Note: the PDK is modified. The flow below ran on ASAP7 with modified .lib files, in which the cells' delays, pin capacitances and power were randomly rescaled. The results are therefore not those of the original ASAP7. The other PDK files (.lef, .gds, wire RC) are unchanged.

### src/rtl/mux8_rr_arbiter.sv
// mux8_rr_arbiter
//   Round-robin arbiter that shares one 8:1 analog/digital mux channel among
//   eight requesters. It drives the mux select (A=SEL[2], B=SEL[1], C=SEL[0])
//   and the active-low enable directly. Between any two grants the mux is
//   disabled for at least one cycle (break-before-make), so the output never
//   switches sources while enabled.
//
//   Handshake: a source raises REQ[i] and holds it high for as long as it
//   needs the channel; GNT[i] (registered) tells it that it owns the channel.
//   Dropping REQ[i] while granted releases the channel at the next edge.
//
//   Optional feature: define MUX_ARB_TIMEOUT_EN to bound every grant to
//   MAX_HOLD cycles; a forced release pulses TIMEOUT for one cycle.
//   Without the macro there is no hold counter and TIMEOUT is tied low.
//
// Ports
//   clk         clock, rising edge
//   rst         synchronous active-high reset
//   REQ[7:0]    request per source
//   GNT[7:0]    one-hot grant, zero when idle
//   SEL[2:0]    index of granted source (holds last value while idle)
//   EN_L        mux enable, active low, low only while granted
//   BUSY        high while in GRANT
//   TIMEOUT     one-cycle pulse after a forced release
//   dbg_state_o current FSM state (1 = GRANT), for checkers
module mux8_rr_arbiter #(
  parameter int MAX_HOLD = 16,
  parameter int CNT_W    = 5
) (
  input  logic       clk,
  input  logic       rst,
  input  logic [7:0] REQ,
  output logic [7:0] GNT,
  output logic [2:0] SEL,
  output logic       EN_L,
  output logic       BUSY,
  output logic       TIMEOUT,
  output logic       dbg_state_o
);

  // Reject an out-of-range hold limit at elaboration in every build.
  if (MAX_HOLD < 1 || MAX_HOLD > (2 ** CNT_W) - 1) begin : g_bad_max_hold
    $error("mux8_rr_arbiter: MAX_HOLD out of range for CNT_W");
  end

  typedef enum logic {
    S_IDLE  = 1'b0,
    S_GRANT = 1'b1
  } state_e;

  state_e     state_q, state_d;
  logic [2:0] ptr_q, ptr_d;
  logic [2:0] sel_q, sel_d;
  logic [7:0] gnt_q, gnt_d;
  logic       en_l_q, en_l_d;
  logic       busy_q, busy_d;

`ifdef MUX_ARB_TIMEOUT_EN
  logic [CNT_W-1:0] cnt_q, cnt_d;
  logic             timeout_q, timeout_d;
`endif

  // Winner search: first requesting index starting at ptr, wrapping mod 8.
  logic       win_found;
  logic [2:0] win_idx;
  logic [2:0] cand;

  always_comb begin
    win_found = 1'b0;
    win_idx   = ptr_q;
    cand      = ptr_q;
    for (int k = 0; k < 8; k++) begin
      cand = ptr_q + 3'(k);
      if (!win_found && REQ[cand]) begin
        win_found = 1'b1;
        win_idx   = cand;
      end
    end
  end

  always_comb begin
    state_d = state_q;
    ptr_d   = ptr_q;
    sel_d   = sel_q;
    gnt_d   = gnt_q;
    en_l_d  = en_l_q;
    busy_d  = busy_q;
`ifdef MUX_ARB_TIMEOUT_EN
    cnt_d     = cnt_q;
    timeout_d = 1'b0;
`endif
    unique case (state_q)
      S_IDLE: begin
`ifdef MUX_ARB_TIMEOUT_EN
        cnt_d = '0;
`endif
        if (win_found) begin
          state_d = S_GRANT;
          sel_d   = win_idx;
          gnt_d   = 8'h01 << win_idx;
          en_l_d  = 1'b0;
          busy_d  = 1'b1;
`ifdef MUX_ARB_TIMEOUT_EN
          cnt_d = CNT_W'(1);
`endif
        end
      end
      S_GRANT: begin
        // Release (normal drop or forced) always lands in IDLE, which is
        // what guarantees the enable-off gap before the next grant.
        if (!REQ[sel_q]) begin
          state_d = S_IDLE;
          ptr_d   = sel_q + 3'd1;
          gnt_d   = 8'h00;
          en_l_d  = 1'b1;
          busy_d  = 1'b0;
`ifdef MUX_ARB_TIMEOUT_EN
          cnt_d = '0;
`endif
        end
`ifdef MUX_ARB_TIMEOUT_EN
        else if (cnt_q == CNT_W'(MAX_HOLD)) begin
          state_d   = S_IDLE;
          ptr_d     = sel_q + 3'd1;
          gnt_d     = 8'h00;
          en_l_d    = 1'b1;
          busy_d    = 1'b0;
          cnt_d     = '0;
          timeout_d = 1'b1;
        end else if (cnt_q != '1) begin
          cnt_d = cnt_q + CNT_W'(1);
        end
`endif
      end
      default: state_d = S_IDLE;
    endcase
  end

  always_ff @(posedge clk) begin
    if (rst) begin
      state_q <= S_IDLE;
      ptr_q   <= 3'd0;
      sel_q   <= 3'd0;
      gnt_q   <= 8'h00;
      en_l_q  <= 1'b1;
      busy_q  <= 1'b0;
`ifdef MUX_ARB_TIMEOUT_EN
      cnt_q     <= '0;
      timeout_q <= 1'b0;
`endif
    end else begin
      state_q <= state_d;
      ptr_q   <= ptr_d;
      sel_q   <= sel_d;
      gnt_q   <= gnt_d;
      en_l_q  <= en_l_d;
      busy_q  <= busy_d;
`ifdef MUX_ARB_TIMEOUT_EN
      cnt_q     <= cnt_d;
      timeout_q <= timeout_d;
`endif
    end
  end

  assign GNT         = gnt_q;
  assign SEL         = sel_q;
  assign EN_L        = en_l_q;
  assign BUSY        = busy_q;
  assign dbg_state_o = (state_q == S_GRANT);
`ifdef MUX_ARB_TIMEOUT_EN
  assign TIMEOUT = timeout_q;
`else
  assign TIMEOUT = 1'b0;
`endif

endmodule
### config.mk
export PLATFORM = asap7
export DESIGN_NAME = mux8_rr_arbiter
export DESIGN_NICKNAME = d
export VERILOG_FILES = /design/src/rtl/mux8_rr_arbiter.sv
export SDC_FILE = /design/constraint.sdc
export NUM_CORES = 1
export LEC_CHECK = 0
export BUFFER_PORTS_ARGS = -buffer_cell BUFx2_ASAP7_75t_R
export CAP_MARGIN = 20
export CORE_MARGIN = 2.5
export CORE_UTILIZATION = 45
export CORNER = WC
export DETAILED_ROUTE_END_ITERATION = 8
export GPL_ROUTABILITY_DRIVEN = 0
export PLACE_DENSITY = 0.69
export SYNTH_ARGS = -nofsm -noshare
export SYNTH_HDL_FRONTEND = slang
export SYNTH_SLANG_ARGS = --single-unit
export WC_NLDM_LIB_FILES = /design/modified/asap7sc7p5t_AO_RVT_SS_nldm_211120.lib /design/modified/asap7sc7p5t_INVBUF_RVT_SS_nldm_220122.lib /design/modified/asap7sc7p5t_OA_RVT_SS_nldm_211120.lib /design/modified/asap7sc7p5t_SIMPLE_RVT_SS_nldm_211120.lib /design/modified/asap7sc7p5t_SEQ_RVT_SS_nldm_220123.lib
### constraint.sdc
# times in ps, capacitances in fF
create_clock -name clk -period 540 [get_ports clk]
set_clock_uncertainty 10 [all_clocks]
set_input_delay 162 -clock clk [delete_from_list [all_inputs] [get_ports clk]]
set_output_delay 162 -clock clk [all_outputs]
set_load 0.5 [all_outputs]
### asap7_excerpts/config.mk
# Excerpt of asap7/config.mk
# The design's config.mk overrides what is set with ?=.
export DONT_USE_CELLS          = *x1p*_ASAP7* *xp*_ASAP7*
export DONT_USE_CELLS          += SDF* ICG*
export MIN_ROUTING_LAYER       ?= M2
export MIN_CLK_ROUTING_LAYER   ?= M4
export MAX_ROUTING_LAYER       ?= M7
### asap7_excerpts/tech.lef
# Excerpt of asap7/lef/asap7_tech_1x_201209.lef
LAYER M1
  TYPE ROUTING ;
  DIRECTION VERTICAL ;
  PITCH 0.036 ;
  WIDTH 0.018 ;
END M1
LAYER M2
  TYPE ROUTING ;
  DIRECTION HORIZONTAL ;
  WIDTH 0.018 ;
  PITCH 0.045 0.036 ;
END M2
LAYER M3
  TYPE ROUTING ;
  DIRECTION VERTICAL ;
  PITCH 0.036 ;
  WIDTH 0.018 ;
END M3
LAYER M4
  TYPE ROUTING ;
  DIRECTION HORIZONTAL ;
  PITCH 0.048 ;
  WIDTH 0.024 ;
END M4
LAYER M5
  TYPE ROUTING ;
  DIRECTION VERTICAL ;
  PITCH 0.048 ;
  WIDTH 0.024 ;
END M5
LAYER M6
  TYPE ROUTING ;
  DIRECTION HORIZONTAL ;
  PITCH 0.064 ;
  WIDTH 0.032 ;
END M6
LAYER M7
  TYPE ROUTING ;
  DIRECTION VERTICAL ;
  PITCH 0.064 ;
  WIDTH 0.032 ;
  TYPE ROUTING ;
  DIRECTION VERTICAL ;
END M7
# Excerpt of asap7/lef/asap7sc7p5t_28_R_1x_220121a.lef
SITE asap7sc7p5t
  CLASS CORE ;
  SIZE 0.054 BY 0.270 ;
END asap7sc7p5t
### asap7_excerpts/setRC.tcl
# Excerpt of asap7/setRC.tcl
# kohm/um and fF/um, for estimates until the routed wires are extracted.
set_layer_rc -layer M2 -resistance 4.62311E-02 -capacitance 1.84542E-01
set_layer_rc -layer M3 -resistance 3.63251E-02 -capacitance 1.53955E-01
set_layer_rc -layer M4 -resistance 2.03083E-02 -capacitance 1.89434E-01
set_layer_rc -layer M5 -resistance 1.93005E-02 -capacitance 1.71593E-01
set_layer_rc -layer M6 -resistance 1.18619E-02 -capacitance 1.76146E-01
set_layer_rc -layer M7 -resistance 1.25311E-02 -capacitance 1.47030E-01
set_wire_rc -signal -resistance 3.23151E-02 -capacitance 1.73323E-01
set_wire_rc -clock -resistance 5.13971E-02 -capacitance 1.44549E-01
### asap7_excerpts/modified/cells.lib
/* Modified .lib (not the original ASAP7 values) */
/* An excerpt, not the whole library; the values are the modified ones that the flow read. It holds,
   for a selection of cell families, the type with the most total area after synthesis (run 1). Some
   cells of the worst setup path after synthesis (run 1) are included. Delay tables are given for
   some arcs of that path, cut to the rows and columns near its slews and loads. Of an arc's
   conditions, only those that set its delay on the path are kept. The other tables are samples, cut
   to their first index points. All files have the units and conditions of the first. Other cells,
   attributes and tables are omitted. */
/* /design/modified/asap7sc7p5t_AO_RVT_SS_nldm_211120.lib (modified) */
library (asap7sc7p5t_AO_RVT_SS_nldm_211120) {
  delay_model : table_lookup;
  capacitive_load_unit (1,ff);
  leakage_power_unit : "1pW";
  time_unit : "1ps";
  voltage_unit : "1V";
  nom_voltage : 0.63;
  lu_table_template (delay_template_7x7_x1) {
    variable_1 : input_net_transition;
    variable_2 : total_output_net_capacitance;
  }
  cell (AO211x2_ASAP7_75t_R) {
    area : 0.23328;
    pin (Y) {
      direction : output;
      function : "(A1 * A2) + (B) + (C)";
      max_capacitance : 92.16;
      timing () {
        related_pin : "B";
        timing_sense : positive_unate;
        timing_type : combinational;
        when : "(A1 * !A2 * !C)";
        cell_fall (delay_template_7x7_x1) {
          index_1 ("20, 40");
          index_2 ("1.44, 2.88");
          values ( \
            "25.994, 29.4862", \
            "28.9159, 32.4001" \
          );
        }
      }
    }
    pin (A1) {
      direction : input;
      capacitance : 0.75919;
    }
    pin (A2) {
      direction : input;
      capacitance : 0.71458;
    }
    pin (B) {
      direction : input;
      capacitance : 0.691202;
    }
    pin (C) {
      direction : input;
      capacitance : 0.726956;
    }
  }
  cell (AO31x2_ASAP7_75t_R) {
    area : 0.23328;
    leakage_power () {
      value : 2785.01;
    }
    pin (Y) {
      direction : output;
      function : "(A1 * A2 * A3) + (B)";
      max_capacitance : 92.16;
    }
    pin (A1) {
      direction : input;
      capacitance : 0.922365;
    }
    pin (A2) {
      direction : input;
      capacitance : 0.85699;
    }
    pin (A3) {
      direction : input;
      capacitance : 0.848594;
    }
    pin (B) {
      direction : input;
      capacitance : 0.773298;
    }
  }
}
/* /design/modified/asap7sc7p5t_INVBUF_RVT_SS_nldm_220122.lib (modified) */
library (asap7sc7p5t_INVBUF_RVT_SS_nldm_211120) {
  lu_table_template (delay_template_7x7_x1) {
    variable_1 : input_net_transition;
    variable_2 : total_output_net_capacitance;
  }
  cell (BUFx2_ASAP7_75t_R) {
    area : 0.0729;
    leakage_power () {
      value : 2432.81;
    }
    pin (Y) {
      direction : output;
      function : "A";
      max_capacitance : 92.16;
      timing () {
        related_pin : "A";
        timing_sense : positive_unate;
        timing_type : combinational;
        cell_rise (delay_template_7x7_x1) {
          index_1 ("5, 10, 20");
          index_2 ("1.44, 2.88");
          values ( \
            "23.919, 29.1107", \
            "25.7781, 30.9931", \
            "29.2991, 34.467" \
          );
        }
      }
    }
    pin (A) {
      direction : input;
      capacitance : 0.53689;
    }
  }
  cell (INVx1_ASAP7_75t_R) {
    area : 0.04374;
    leakage_power () {
      value : 1060.74;
    }
    pin (Y) {
      direction : output;
      function : "!A";
      max_capacitance : 46.08;
      timing () {
        related_pin : "A";
        timing_sense : negative_unate;
        timing_type : combinational;
        cell_rise (delay_template_7x7_x1) {
          index_1 ("5, 10, 20");
          index_2 ("0.72, 1.44");
          values ( \
            "9.14115, 13.4534", \
            "10.7691, 15.1111", \
            "13.9932, 18.4265" \
          );
        }
      }
    }
    pin (A) {
      direction : input;
      capacitance : 0.532465;
    }
  }
}
/* /design/modified/asap7sc7p5t_OA_RVT_SS_nldm_211120.lib (modified) */
library (asap7sc7p5t_OA_RVT_SS_nldm_211120) {
  lu_table_template (delay_template_7x7_x1) {
    variable_1 : input_net_transition;
    variable_2 : total_output_net_capacitance;
  }
  power_lut_template (power_template_7x7_x1) {
    variable_1 : input_transition_time;
    variable_2 : total_output_net_capacitance;
  }
  cell (OA211x2_ASAP7_75t_R) {
    area : 0.11664;
    leakage_power () {
      value : 2940.58;
    }
    pin (Y) {
      direction : output;
      function : "(A1 * B * C) + (A2 * B * C)";
      max_capacitance : 92.16;
      timing () {
        related_pin : "B";
        timing_sense : positive_unate;
        timing_type : combinational;
        when : "(A1 * A2 * C)";
        cell_fall (delay_template_7x7_x1) {
          index_1 ("10, 20, 40, 80");
          index_2 ("1.44, 2.88");
          values ( \
            "49.4757, 55.1407", \
            "52.3901, 58.0527", \
            "58.7823, 64.4411", \
            "72.6155, 78.1248" \
          );
        }
      }
      internal_power () {
        related_pin : "C";
        when : "(!A1 * A2 * B)";
        rise_power (power_template_7x7_x1) {
          index_1 ("5, 10, 20");
          index_2 ("1.44, 2.88, 5.76");
          values ( \
            "0.180255, 0.184979, 0.191695", \
            "0.179407, 0.184145, 0.190924", \
            "0.177915, 0.183029, 0.189712" \
          );
        }
      }
    }
    pin (A1) {
      direction : input;
      capacitance : 0.529446;
    }
    pin (A2) {
      direction : input;
      capacitance : 0.563242;
    }
    pin (B) {
      direction : input;
      capacitance : 0.426982;
    }
    pin (C) {
      direction : input;
      capacitance : 0.438933;
    }
  }
}
/* /design/modified/asap7sc7p5t_SIMPLE_RVT_SS_nldm_211120.lib (modified) */
library (asap7sc7p5t_SIMPLE_RVT_SS_nldm_211120) {
  lu_table_template (delay_template_7x7_x1) {
    variable_1 : input_net_transition;
    variable_2 : total_output_net_capacitance;
  }
  power_lut_template (power_template_7x7_x1) {
    variable_1 : input_transition_time;
    variable_2 : total_output_net_capacitance;
  }
  cell (AND3x1_ASAP7_75t_R) {
    area : 0.08748;
    leakage_power () {
      value : 2201.39;
    }
    pin (Y) {
      direction : output;
      function : "(A * B * C)";
      max_capacitance : 46.08;
    }
    pin (A) {
      direction : input;
      capacitance : 0.570615;
    }
    pin (B) {
      direction : input;
      capacitance : 0.531578;
    }
    pin (C) {
      direction : input;
      capacitance : 0.530757;
    }
  }
  cell (AND4x2_ASAP7_75t_R) {
    area : 0.11664;
    pin (Y) {
      direction : output;
      function : "(A * B * C * D)";
      max_capacitance : 92.16;
      timing () {
        related_pin : "D";
        timing_sense : positive_unate;
        timing_type : combinational;
        cell_fall (delay_template_7x7_x1) {
          index_1 ("10, 20, 40");
          index_2 ("2.88, 5.76, 11.52");
          values ( \
            "28.4958, 35.1404, 47.4173", \
            "31.4573, 38.1074, 50.4009", \
            "37.6486, 44.266, 56.5593" \
          );
        }
      }
    }
    pin (A) {
      direction : input;
      capacitance : 0.573995;
    }
    pin (B) {
      direction : input;
      capacitance : 0.530551;
    }
    pin (C) {
      direction : input;
      capacitance : 0.526777;
    }
    pin (D) {
      direction : input;
      capacitance : 0.545157;
    }
  }
  cell (NAND2x1_ASAP7_75t_R) {
    area : 0.08748;
    leakage_power () {
      value : 887.313;
    }
    pin (Y) {
      direction : output;
      function : "(!A) + (!B)";
      max_capacitance : 46.08;
      timing () {
        related_pin : "B";
        timing_sense : negative_unate;
        timing_type : combinational;
        cell_fall (delay_template_7x7_x1) {
          index_1 ("5, 10");
          index_2 ("0.72, 1.44");
          values ( \
            "7.32932, 9.95895", \
            "8.66368, 11.2717" \
          );
        }
      }
      internal_power () {
        related_pin : "B";
        rise_power (power_template_7x7_x1) {
          index_1 ("5, 10");
          index_2 ("0.72, 1.44");
          values ( \
            "0.229154, 0.236322", \
            "0.219743, 0.228718" \
          );
        }
      }
    }
    pin (A) {
      direction : input;
      capacitance : 0.850907;
    }
    pin (B) {
      direction : input;
      capacitance : 0.850488;
    }
  }
  cell (NOR3x1_ASAP7_75t_R) {
    area : 0.16038;
    leakage_power () {
      value : 1539.38;
    }
    pin (Y) {
      direction : output;
      function : "(!A * !B * !C)";
      max_capacitance : 46.08;
      timing () {
        related_pin : "A";
        timing_sense : negative_unate;
        timing_type : combinational;
        cell_rise (delay_template_7x7_x1) {
          index_1 ("5, 10, 20");
          index_2 ("0.72, 1.44");
          values ( \
            "8.75467, 11.7883", \
            "9.42606, 12.4926", \
            "11.0644, 14.0459" \
          );
        }
      }
    }
    pin (A) {
      direction : input;
      capacitance : 0.98932;
    }
    pin (B) {
      direction : input;
      capacitance : 0.959;
    }
    pin (C) {
      direction : input;
      capacitance : 0.922904;
    }
  }
  cell (OR3x1_ASAP7_75t_R) {
    area : 0.08748;
    leakage_power () {
      value : 1129.64;
    }
    pin (Y) {
      direction : output;
      function : "(A) + (B) + (C)";
      max_capacitance : 46.08;
    }
    pin (A) {
      direction : input;
      capacitance : 0.620572;
    }
    pin (B) {
      direction : input;
      capacitance : 0.57732;
    }
    pin (C) {
      direction : input;
      capacitance : 0.577909;
    }
  }
  cell (OR3x2_ASAP7_75t_R) {
    area : 0.10206;
    pin (Y) {
      direction : output;
      function : "(A) + (B) + (C)";
      max_capacitance : 92.16;
      timing () {
        related_pin : "C";
        timing_sense : positive_unate;
        timing_type : combinational;
        cell_fall (delay_template_7x7_x1) {
          index_1 ("20, 40");
          index_2 ("1.44, 2.88, 5.76, 11.52");
          values ( \
            "52.8154, 58.7054, 68.0671, 83.4493", \
            "56.1588, 62.0657, 71.4034, 86.8026" \
          );
        }
      }
    }
    pin (A) {
      direction : input;
      capacitance : 0.621206;
    }
    pin (B) {
      direction : input;
      capacitance : 0.574899;
    }
    pin (C) {
      direction : input;
      capacitance : 0.608274;
    }
  }
  cell (TIELOx1_ASAP7_75t_R) {
    area : 0.04374;
    leakage_power () {
      value : 1.69819;
    }
    pin (L) {
      direction : output;
      function : "0";
    }
  }
  cell (XNOR2x2_ASAP7_75t_R) {
    area : 0.16038;
    leakage_power () {
      value : 3706.35;
    }
    pin (Y) {
      direction : output;
      function : "(A * B) + (!A * !B)";
      max_capacitance : 92.16;
      timing () {
        related_pin : "A";
        timing_sense : positive_unate;
        timing_type : combinational;
        when : "B";
        cell_rise (delay_template_7x7_x1) {
          index_1 ("5, 10");
          index_2 ("1.44, 2.88, 5.76");
          values ( \
            "23.2026, 27.4847, 34.8834", \
            "24.1656, 28.4491, 35.8485" \
          );
        }
      }
    }
    pin (A) {
      direction : input;
      capacitance : 0.793928;
    }
    pin (B) {
      direction : input;
      capacitance : 0.755736;
    }
  }
}
/* /design/modified/asap7sc7p5t_SEQ_RVT_SS_nldm_220123.lib (modified) */
library (asap7sc7p5t_SEQ_RVT_SS_nldm_220123) {
  lu_table_template (delay_template_7x7) {
    variable_1 : input_net_transition;
    variable_2 : total_output_net_capacitance;
  }
  power_lut_template (passive_power_template_7x1) {
    variable_1 : input_transition_time;
  }
  cell (DFFHQNx1_ASAP7_75t_R) {
    area : 0.2916;
    leakage_power () {
      value : 2581.56;
    }
    pin (QN) {
      direction : output;
      function : "IQN";
      max_capacitance : 46.08;
      timing () {
        related_pin : "CLK";
        timing_sense : non_unate;
        timing_type : rising_edge;
        cell_rise (delay_template_7x7) {
          index_1 ("5, 10");
          index_2 ("0.72, 1.44, 2.88");
          values ( \
            "48.9144, 54.3396, 63.2232", \
            "50.1974, 55.6189, 64.5067" \
          );
        }
      }
    }
    pin (CLK) {
      direction : input;
      capacitance : 0.473436;
      internal_power () {
        when : "(!D * !QN)";
        fall_power (passive_power_template_7x1) {
          index_1 ("5, 10, 20");
          values ( \
            "0.695005, 0.691766, 0.685457" \
          );
        }
      }
    }
    pin (D) {
      direction : input;
      capacitance : 0.55621;
    }
    ff (IQN,IQNN) {
      clocked_on : "CLK";
      next_state : "!D";
    }
  }
}
Results with the modified .lib:
## Cells and area after synthesis (run 1), for the excerpt's cell types

Cells by type:

| cell | number | area of all instances (um^2) |
|---|---|---|
| DFFHQNx1 | 17 | 4.957 |
| OA211x2 | 28 | 3.266 |
| NAND2x1 | 26 | 2.274 |
| INVx1 | 24 | 1.050 |
| NOR3x1 | 6 | 0.962 |
| XNOR2x2 | 5 | 0.802 |
| OR3x1 | 9 | 0.787 |
| AO31x2 | 3 | 0.700 |
| BUFx2 | 9 | 0.656 |
| AND3x1 | 7 | 0.612 |
| AO211x2 | 2 | 0.467 |
| AND4x2 | 2 | 0.233 |
| OR3x2 | 1 | 0.102 |
| TIELOx1 | 1 | 0.044 |
| other types (23) | 74 | 8.865 |
| all cells | 214 | 25.777 |

## Cell delays on the worst setup path before layout (run 1)

No wires, ideal clock.

- Path type: input to register
- Arrival at the input port: 162.0 ps

Arc by arc:

| cell | pins | edge in and out | input transition (ps) | fanout | load (fF) | cell delay (ps) | output arrival (ps) |
|---|---|---|---|---|---|---|---|
| NAND2x1 | B -> Y | rise -> fall | 0.0 | 2 | 0.84 | 6.4 | 168.4 |
| OA211x2 | B -> Y | fall -> fall | 10.9 | 2 | 1.19 | 48.7 | 217.2 |
| OR3x2 | C -> Y | fall -> fall | 21.1 | 4 | 3.32 | 60.3 | 277.5 |
| OA211x2 | B -> Y | fall -> fall | 30.4 | 1 | 0.53 | 52.2 | 329.7 |
| AND4x2 | D -> Y | fall -> fall | 18.1 | 5 | 3.58 | 32.5 | 362.2 |
| OA211x2 | A1 -> Y | fall -> fall | 20.6 | 2 | 1.43 | 47.6 | 409.8 |
| AO211x2 | B -> Y | fall -> fall | 22.3 | 4 | 1.96 | 27.6 | 437.4 |
| OR4x1 | D -> Y | fall -> fall | 12.8 | 2 | 2.25 | 64.8 | 502.2 |
| OAI22x1 | B2 -> Y | fall -> rise | 35.0 | 1 | 0.56 | 23.0 | 525.2 |

- Arrival time: 525.2 ps
- Required time: 508.8 ps
- Slack: -16.4 ps

Results with the modified .lib:
==> results of run 1 <==
==> worst register-to-register path, stage delays in order, from the launching register on <==
cell and delay, ps:
DFFHQNx1_ASAP7_75t_R 77, BUFx6f_ASAP7_75t_R 47, NAND2x1_ASAP7_75t_R 24, OA211x2_ASAP7_75t_R 40, OR3x1_ASAP7_75t_R 37, AND4x2_ASAP7_75t_R 63
AND4x2_ASAP7_75t_R 62, AOI211x1_ASAP7_75t_R 14, AO222x2_ASAP7_75t_R 47, OR4x1_ASAP7_75t_R 67, OAI22x1_ASAP7_75t_R 24
==> stage by stage <==
step / hold slack [ps] / utilization [%] / setup WS (ps) / std cells / power, mW
after global placement: 47.1 / 57.6 / -52.6 / 324 / 0.427
after detailed placement: 47.3 / 57.6 / -56.8 / 324 / 0.429
after global routing: 47.7 / 58.1 / 1.65 / 328 / 0.460
after CTS: 47.0 / 58.1 / 13.8 / 328 / 0.444
final: 46.3 / 58.1 / 11.7 / 328 / 0.443
after floorplan: 45.0 / - / -8.65 / 214 / 0.357
==> cell usage in the layout (no fill, tap or decap), drive strengths merged <==
master / netlist / layout
AND2: 4 / 4
AND3: 7 / 7
AND4: 4 / 4
AO21: 6 / 6
AO211: 2 / 2
AO22: 1 / 1
AO221: 1 / 1
AO222: 1 / 1
AO31: 3 / 3
AO32: 5 / 5
AOI21: 5 / 5
AOI211: 4 / 4
BUF: 15 / 74
DFFHQN: 17 / 17
INV: 25 / 26
NAND2: 26 / 26
NAND3: 2 / 2
NOR2: 6 / 6
NOR3: 6 / 6
OA21: 10 / 10
OA211: 28 / 28
OA22: 1 / 1
OAI21: 5 / 5
OAI22: 4 / 4
OR2: 3 / 3
OR3: 10 / 10
OR4: 3 / 3
TIELO: 1 / 1
XNOR2: 5 / 5
XOR2: 4 / 4
==> registers in the layout (all words and copies together) (netlist names) <==
| register | count |
|---|---|
| BUSY | 1 |
| EN_L | 1 |
| GNT | 8 |
| SEL | 3 |
| dbg_state_o | 1 |
| ptr_q | 3 |
==> metal layers <==
metal  vias to the layer above  share of wire, %  track usage (%)
M7                           -                 0                0
M6                           0                 0                0
M5                           0              0.73            0.225
M4                          11               8.3             1.84
M3                          74                50             8.06
M2                        1172                41             8.87
M1                         892                 -                -
==> final timing paths <==
check	startpoint	to	slack (ps)	depth (start not counted)
max reg2reg	ptr_q[1]	GNT[7]	13	10
max	REQ[4]	GNT[7]	12	10
min reg2reg	GNT[7]	GNT[7]	46	1
min	GNT[7]	GNT[7]	46	1
==> synthesized netlist by cell type, types with 5 or more instances <==
cell type / number / area, sq um
AO32x1_ASAP7_75t_R: 5 / 0.583
AOI21x1_ASAP7_75t_R: 5 / 0.583
INVx1_ASAP7_75t_R: 24 / 1.05
NOR2x1_ASAP7_75t_R: 6 / 0.525
DFFHQNx1_ASAP7_75t_R: 17 / 4.96
XNOR2x2_ASAP7_75t_R: 5 / 0.802
AND3x1_ASAP7_75t_R: 7 / 0.612
OAI21x1_ASAP7_75t_R: 5 / 0.583
BUFx2_ASAP7_75t_R: 9 / 0.656
NAND2x1_ASAP7_75t_R: 26 / 2.27
OA211x2_ASAP7_75t_R: 28 / 3.27
NOR3x1_ASAP7_75t_R: 6 / 0.962
OA21x2_ASAP7_75t_R: 10 / 1.02
AO21x1_ASAP7_75t_R: 6 / 0.525
OR3x1_ASAP7_75t_R: 9 / 0.787
==> cells by family after synthesis <==
kind of cell,Yosys count,share of synthesized area (%)
AOI/OAI and AO/OA,76,37.3
xor gates and xnor gates,9,5.60
buffers and inverters,40,10.8
DFF,17,19.2
other,1,0.170
and+or+nand+nor,71,26.9
==> area by class of cell <==
class                   instances  area [sq um]
fillers                       316          22.9
multi-input cells             156          18.2
repair buffers                 71          5.57
flip-flops and latches         17          4.96
well taps                      54          1.57
inverters                      25          1.15
clock buffers                   3         0.219
clock inverters                 1        0.0729
tie cells                       1        0.0437
==> report_power, final <==
part,switching (mW),internal [mW]
combinational,0.147,0.194
clock,0.0101,0.00652
sequential,0.0114,0.0738
==> results list, run 1 <==
- The die covers 158 sq um.
- The floorplan step set the die height to 12.6 microns.
- Placed wire-length estimate after detailed placement: 474 microns
* Area of placed instances: 31.5 sq um
- Number of buffers added by the clock tree synthesis step: 3
* Antenna diode count: 0
- Number of buffers added to fix hold violations after cts: 0
- Broken down by cell family, the worst path's largest delay share belongs to simple AND/OR/NAND/NOR gates.
- Entering global routing, the biggest net connects 18 pins.
* Wire length of the first global-routing pass: 858 microns
- CTS built an H-tree with a depth of 1.
- Setup violations remaining at the end of the flow were counted as 0.
- Number of warnings reported in the yosys synthesis log: 1
* Insertion delay of the later-clocked pin in the worst-skew pair: 67 ps
- The routed design has 545 microns of wire.
* Setup tns final: 0 ps
- At the pin with the least slew margin, the transition time is 114 ps.
* Power density over the cells: 13900 mW/mm^2
* Via count of the first global-routing pass: 1865
* Cell repeated most along the worst path: AND4x2_ASAP7_75t_R
- Synthesized area per cell: 0.120 sq um
- Sequential share of the synthesized area: 19.2%
- Synthesis-to-layout area growth: 23.4%
* Count of pins over their slew limit: 0
- Final Critical Period: 528 ps
- Summing over every cut layer, the via total after detailed routing is 2149.
- For this run, the slowest stage of the critical path takes 67 ps.
- The synthesized netlist occupies a cell area of 25.8 sq um.
- Kind of start point of the critical path: primary input
* Leakage: 427 nW
- Net count after synthesis: 224
* Category of the critical setup timing path: primary input to flip-flop
* Required arrival time at the worst endpoint: 579 ps
* Die W: 12.6 microns
- The number of setup buffers added after CTS is 0.
* CP max stage cell: OR4x1_ASAP7_75t_R
- Final non-filler cell area: 31.8 sq um
* Classification of the worst-slack hold path: flip-flop to flip-flop
- The run finished with clean final reports.
- I/O pins: 25
* Relative slew slack: 64.3%
* Sum of M4 wire segment lengths after detailed routing: 45 microns
- ANT nets after route: 0
- Worst VDD drop: 3.02 mV
- Detailed routing placed a total of 271 microns of wire on M3.
* Clock slew at reported path FFs: 51 ps
- Based on the critical path, the design can be clocked at up to 1.89 GHz.
* M2 WL: 224 microns
- Tot GR Track Use: 3.97%
* Routed wire length per instance: 1.66 microns
- Final clock period utilization by the worst path: 97.8%
- The clock net in this run drives a total of 17 sinks.
- The number of endpoints with negative hold slack in the final report came to 0.
- Async set or reset register ratio after synthesis: 0%
* Initial core utilization: 47.1%
- Endpoint type of the worst setup path: flip-flop
- Pre-antenna DRT Iters: 4
- Fraction of final layout cells with drive strength greater than 1: 53.3%
- Top flip-flop cell by instance count after synthesis: DFFHQNx1_ASAP7_75t_R
- In the routed design, unresolved DRC markers number 0.
- Number of gates given a new drive strength after cts: 0
* TritonCTS clock tree: built
- Netlist cell types: 37
- Core footprint: 54.7 sq um
- The longest clock path from root to sink contains 2 buffers.
- Total of flip-flops plus latches after synthesis: 17
* Overflow left after global routing: 0
* Signal arrival time at the worst endpoint: 568 ps
* Cell chain of the critical path: BUFx2 > INVx1 > OA211x2 > OR3x1 > AND4x2 > AND4x2 > AOI211x1 > AO222x2 > OR4x1 > OAI22x1
- Clock root buffer: BUFx2_ASAP7_75t_R
- Max-cap violation count: 0
- Vias/cell: 6.55
* Initial drt markers: 77
* Post-Synthesis Cells: 214
- Biggest fanout along the worst timing path: 7
- In this run the tool buffered the top-level ports with 23 buffer cells.
- Fin nets: 285
* RSZ-0062 raised after global routing: no
- The number of buffers and inverters on the critical path is 2.
- Row generation in the floorplan step produced 27 rows.
Note: power is estimated with default switching activity, not from simulation.
==> run 2, diff against run 1 <==
- CTS_BUF_LIST: default -> BUFx8_ASAP7_75t_R BUFx16f_ASAP7_75t_R
- GPL_TIMING_DRIVEN: default -> 1
Results with the modified .lib:
==> results list, run 2 (synthesis gave the netlist of run 1 again) <==
- Flip-flop count of the largest register after layout: 8
* CP max stage cell: OR4x1_ASAP7_75t_R
- RSZ-0062 raised after global routing: no
- Number of buffers added for setup after CTS: 0
* Synthesis-to-layout area growth: 24.6%
- Via count of the routed design: 2122
- In this run the static leakage power is 437 nW.
- Sequential group share of total power: 18.8%
- Clock tree synthesis found a total of 17 sinks.
- Clock slew at reported path FFs: 22 ps
- The run finished with clean final reports.
* Fin nets: 285
* Power density over the cells: 14200 mW/mm^2
* Area of placed instances: 31.5 sq um
* ANT nets after route: 0
* Worst Hold Path EP: GNT[7]
- Data arrives at the worst endpoint at 566 ps.
- Number of placement rows: 27
* Worst VDD drop: 2.71 mV
* Classification of the worst-slack hold path: flip-flop to flip-flop
- Insertion delay of the later-clocked pin in the worst-skew pair: 62 ps
* Final clock period utilization by the worst path: 98.2%
* Height of the chip: 12.6 microns
* Cell repeated most along the worst path: AND4x2_ASAP7_75t_R
* Tot GR Track Use: 4.07%
* Fraction of final layout cells with drive strength greater than 1: 53.3%
- Max-cap violation count: 0
* Biggest fanout along the worst timing path: 7
- Final design utilization: 58.7%
* WHS Path Cells: 1
* Int Pwr: 0.288 mW
- Overflow left after global routing: 0
* Category of the critical setup timing path: primary input to flip-flop
* Die W: 12.6 microns
* Core footprint: 54.7 sq um
- For this run, the slowest stage of the critical path takes 67 ps.
- Per report_power, the combinational group accounts for 74.5% of the total.
* Drc violations: 0
- In the layout the commonest cells are 60 x BUFx2_ASAP7_75t_R, 28 x OA211x2_ASAP7_75t_R, 23 x NAND2x1_ASAP7_75t_R.
- Antenna diode count: 0
- Counting tap cells, the placed design contains a total of 324 instances.
- Fillcell total: 314
- The tree is rooted in a BUFx8_ASAP7_75t_R.
- Vias/cell: 6.47
* Number of buffers added to fix hold violations after cts: 0
* Top achievable clock speed: 1.89 GHz
- Input and output buffers added on the ports amount to 23.
- Fraction of power spent switching nets: 36.9%
- Required arrival time at the worst endpoint: 576 ps
- Setup slack on the worst reg-to-reg path comes out at 19 ps.
* Most common cell after layout, fill and taps aside: BUFx2_ASAP7_75t_R
- The first TritonRoute pass finished after 4 iterations.
* I/O pins: 25
* Setup slack after placement: -56.8 ps
- STA classifies the critical path endpoint as a flip-flop.
- Wire length of the first global-routing pass: 868 microns
* Relative slew slack: 64.4%
* Placed wire-length estimate after detailed placement: 474 microns
- Count of pins over their slew limit: 0
- Net load switching power: 0.169 mW
* Initial core utilization: 47.1%
* Final Critical Period: 530 ps
* Worst setup slack after layout: 9.66 ps
* Endpoints failing hold: 0
* Destination of the worst register-to-register timing path: GNT[7]
- Number of buffers added by the clock tree synthesis step: 3
- The count of cells in the finished layout, fillers not included, comes to 328.
* Via count of the first global-routing pass: 1883
* Total length of routed wires: 546 microns
- TritonCTS built the clock tree.
- Setup tns final: 0 ps
- Launch point of the worst hold path: GNT[7]
- Clock Tree Buf Depth: 2
- The die covers 158 sq um.
- In this run, the clock network consumes 6.7% of the power.
- Final number of setup-violating endpoints: 0
- Post-CTS repair changed the size of 0 cells.
- The detailed router finished its first iteration with 67 violations.
- Largest net degree at the start of global routing: 18
- Traced cell by cell, the critical path runs through BUFx2 > INVx1 > OA211x2 > OR3x1 > AND4x2 > AND4x2 > AOI211x1 > AO222x2 > OR4x1 > OAI22x1.
- In this run the critical register-to-register path is launched from ptr_q[1].
* Worst slew pin tran: 114 ps
* Number of H-tree levels: 1
* Final non-filler cell area: 32.1 sq um
- STA classifies the critical path startpoint as a primary input.
- For the worst flop-to-flop path, the logic depth is 10.
- Routed wire length per instance: 1.66 microns
-- run 2: stage by stage --
stage                     hold WS, ps  power, mW
final                            47.1      0.457
after global routing             48.3      0.475
after CTS                        47.5      0.459
after detailed placement         47.3      0.429
after global placement           47.1      0.427
after floorplan                  45.0      0.357
-- run 2: critical path, delay by kind of cell --
family,cells,cell delay (ps)
AND/OR/NAND/NOR,4,225
AO/OA/AOI/OAI,4,125
buffers and inverters,2,52
-- run 2: power groups by stage --
stage / Sequential (mW) / Combinational [mW] / Clock [mW]
floorplan: 0.0830 / 0.274 / 0
global placement: 0.0874 / 0.340 / 0
detailed placement: 0.0876 / 0.342 / 0
CTS: 0.0860 / 0.342 / 0.0306
global route: 0.0867 / 0.356 / 0.0318
finish: 0.0858 / 0.341 / 0.0305
-- run 2: worst max-delay path by stage --
| stage | slack [ps] | startpoint | cells past startpoint | endpoint |
|---|---|---|---|---|
| final | 10 | REQ[4] | 10 | GNT[7] |
| after detailed placement | -57 | REQ[4] | 10 | GNT[7] |
| after global routing | 0.5 | REQ[4] | 10 | GNT[7] |
| after CTS | 9 | REQ[4] | 10 | GNT[7] |
| after global placement | -53 | REQ[4] | 10 | GNT[7] |
| after floorplan | -9 | REQ[2] | 9 | GNT[7] |
-- run 2: cell type report --
cell class | count | area, sq um | share of cell area (%)
Tap cell | 54 | 1.57 | 4.90
Tie cell | 1 | 0.0437 | 0.136
Clock inverter | 1 | 0.0729 | 0.227
Clock buffer | 3 | 0.525 | 1.63
Timing Repair Buffer | 71 | 5.57 | 17.3
Sequential cell | 17 | 4.96 | 15.4
Multi-Input combinational cell | 156 | 18.2 | 56.7
Inverter | 25 | 1.15 | 3.59
-- run 2: routing by layer --
layer  wire, microns  GRT usage, %
M7                 0             0
M6                 0             0
M5                 7         0.601
M4                45          1.92
M3               271          8.19
M2               221          8.83
==> run 3, diff against run 2 <==
- ABC_AREA: default -> 1
- PLACE_DENSITY: 0.69 -> 0.68
- SLEW_MARGIN: default -> 20
Results with the modified .lib:
==> results list, run 3 <==
- The run finished with clean final reports.
- Start point of the critical path: ptr_q[0]
* Termination of the worst setup path: GNT[7]
- For this block, the routed nets add up to 574 microns of wire.
- The analysis attributes to net switching a power of 0.224 mW.
- Number of gates given a new drive strength after cts: 0
- Summed over all instances, the cell type with the most area after synthesis is NOR2x1_ASAP7_75t_R.
* Number of buffers added to fix hold violations after cts: 0
- Fraction of the mapped netlist area in adder cells: 0%
- Clock Tree Buf Depth: 2
- Endpoint type of the worst setup path: flip-flop
* Tot GR Track Use: 3.97%
- After floorplanning, the core was divided into 30 placement rows.
- Post-Synthesis Cells: 285
* Leakage: 398 nW
* Share of power burned in the clock network: 9.6%
- The most used flip-flop cell after synthesis is DFFHQNx1_ASAP7_75t_R.
- The die covers 183 sq um.
* Routed wire length per instance: 1.57 microns
- In this run the biggest area consumer among cell types represents 24.1% of the synthesized area.
* Classification of the worst-slack hold path: flip-flop to flip-flop
- Sequential share of the synthesized area: 15.1%
- Initial drt markers: 26
- Netlist area before placement: 32.7 sq um
- CP max stage cell: DFFHQNx1_ASAP7_75t_R
- Largest family of logic cells by synthesized area: simple AND/OR/NAND/NOR gates
* Worst VDD drop: 2.88 mV
* Sequential group share of total power: 19.0%
- By instance count, the leading cell after synthesis is NOR2x1_ASAP7_75t_R.
- Destination of the worst register-to-register timing path: GNT[7]
- Number of buffers added for setup after CTS: 0
- Cells fill 52.3% of the core in the end.
* Antenna diode count: 0
- List of most frequent post-synthesis cells: 90 x NOR2x1_ASAP7_75t_R, 34 x INVx1_ASAP7_75t_R, 26 x NOR3x1_ASAP7_75t_R, 24 x AOI21x1_ASAP7_75t_R, 17 x DFFHQNx1_ASAP7_75t_R
* Setup tns final: 0 ps
- Netlist cell types: 31
- For the worst setup path, the data arrival time is 509 ps.
- In this run the number of H-tree levels came out at 1.
- Clock-pin slew was measured on the worst setup and hold paths at 22 ps.
- The critical path in this run is classified as flip-flop to flip-flop.
- Cells with a size suffix above 1 make up 23.9% of the layout.
- STA classifies the critical path startpoint as a flip-flop.
- After the last flow step, the layout net total stands at 316.
* Worst setup slack after layout: 70.0 ps
- Count of port buffers added during placement: 23
- Net count after synthesis: 295
- Final Critical Period: 470 ps
- Most common cell after layout, fill and taps aside: NOR2x1_ASAP7_75t_R
- Final clock period utilization by the worst path: 87.0%
- The first global-routing pass estimated 971 microns of wire.
- Counting the fill cells in the layout gives 400.
* Int Pwr: 0.220 mW
* Overall power: 0.444 mW
* Area of placed instances: 35.1 sq um
* Via count of the routed design: 2172
* Insertion delay of the later-clocked pin in the worst-skew pair: 62 ps
* Final non-filler cell area: 35.9 sq um
* Register-to-register setup slack: 70 ps
* Synthesized area per cell: 0.115 sq um
- ANT nets after route: 0
* Via count of the first global-routing pass: 2070
* Endpoints failing hold: 0
* Number of warnings reported in the yosys synthesis log: 1
- Pin placement for this block handled 25 I/O pins.
- Measured along the x axis, the die boundary spans 13.5 microns.
- Xor and xnor fraction of the mapped netlist area: 2.94%
* Required arrival time at the worst endpoint: 579 ps
- Initial core utilization: 47.7%
- Walking the worst path, the cells encountered are INVx2 > NOR2x1 > NOR3x1 > OA21x2 > NOR2x1 > NAND3x2 > NOR3x2 > AOI21x1 > NOR2x2 > INVx6 > NAND2x2 > NOR3x1 > AOI21x1 > NOR2x2.
- Highest-count cells in the layout ignoring fill and taps: 90 x NOR2x1_ASAP7_75t_R, 34 x INVx1_ASAP7_75t_R, 26 x NOR3x1_ASAP7_75t_R
- TritonCTS clock tree: built
* Final number of setup-violating endpoints: 0
* Worst slew pin tran: 125 ps
- In this run the standard cell core region covers 68.7 sq um.
- Worst hold slack across all endpoints: 54.5 ps
- Fraction of power spent switching nets: 50.4%
- Clock tree synthesis selected as its root buffer the cell BUFx8_ASAP7_75t_R.
- Synth area leaders: NOR2x1_ASAP7_75t_R 24%, DFFHQNx1_ASAP7_75t_R 15%, NOR3x1_ASAP7_75t_R 13%
- Of the total synthesized cell area, the portion taken by AND, OR, NAND and NOR gates is 51.8%.
- Synthesis-to-layout area growth: 9.76%
- Total of flip-flops plus latches after synthesis: 17
* Number of buffers added by the clock tree synthesis step: 3
- Count of pins over their slew limit: 0
* Launch instance of the worst register-to-register path: ptr_q[0]
- Largest net degree at the start of global routing: 14
* Combinational cell fraction of total power: 71.4%
* Biggest fanout along the worst timing path: 12
- Height of the chip: 13.5 microns
* Vias/cell: 5.95
- For this design the ratio of total power to cell area is 12400 mW/mm^2.
- The count of cells in the finished layout, fillers not included, comes to 365.
* Async set or reset register ratio after synthesis: 0%
- Overflow left after global routing: 0
* Number of placed instances with taps included: 361
* Reg2Reg Depth: 14
* TritonCTS Sinks: 17
- RSZ-0062 raised after global routing: no
* Drc violations: 0
- The register with the most flip-flops in the layout has 8 of them.
- The first TritonRoute pass finished after 3 iterations.
* Largest stage delay on the critical path: 91 ps
- The tool flagged a number of max-cap violations equal to 0.
- Top achievable clock speed: 2.13 GHz
* Relative slew slack: 60.8%
- Post-synthesis compound-gate area fraction: 19.5%
* Setup slack after placement: 24.8 ps
- Placed wire-length estimate after detailed placement: 511 microns
[run 3: how the worst min path moves through the flow]
stage                     startpoint  endpoint  slack (ps)  cells past startpoint
after floorplan               GNT[2]    GNT[2]          52                      3
after global placement        GNT[0]    GNT[0]          55                      3
after detailed placement      GNT[0]    GNT[0]          55                      3
after CTS                     GNT[0]    GNT[0]          55                      3
after global routing            EN_L      EN_L          59                      2
final                         GNT[0]    GNT[0]          55                      3
[run 3: cells by family (layout without fill, tap and decap cells)]
group / after synthesis / count (layout)
xor gates and xnor gates: 6 / 6
buffers and inverters: 53 / 73
and+or+nand+nor: 155 / 155
AOI/OAI and AO/OA: 53 / 53
other: 1 / 1
DFF: 17 / 17
[run 3: power by group through the flow]
stage          Sequential [mW]  Clock, mW  Combinational (mW)
3_3_place_gp            0.0860          0               0.317
4_1_cts                 0.0844     0.0430               0.320
5_1_grt                 0.0855     0.0441               0.338
3_5_place_dp            0.0862          0               0.319
6_report                0.0843     0.0427               0.317
2_1_floorplan           0.0793          0               0.299
[run 3: final cells by class]
cell class	count	area [sq um]	share of cell area, %
clock buffers	4	0.846	2.35
inverters	43	2.07	5.76
tie cells	1	0.0437	0.122
repair buffers	26	1.97	5.48
well taps	60	1.75	4.87
flip-flops and latches	17	4.96	13.8
multi-input cells	214	24.3	67.6
[run 3: metal layers]
metal	vias to the layer above	track usage, %	wire, microns
M5	0	0.713	17
M4	11	1.64	45
M2	1153	8.77	240
M3	70	8.00	271
M6	0	0	0
M1	938	-	-
M7	-	0	0
[run 3: critical path, delay by kind of cell (launching register included)]
family,cells,cell delay [ps]
simple gates,9,188
flops,1,91
compound gates,3,81
buf+inv,2,80
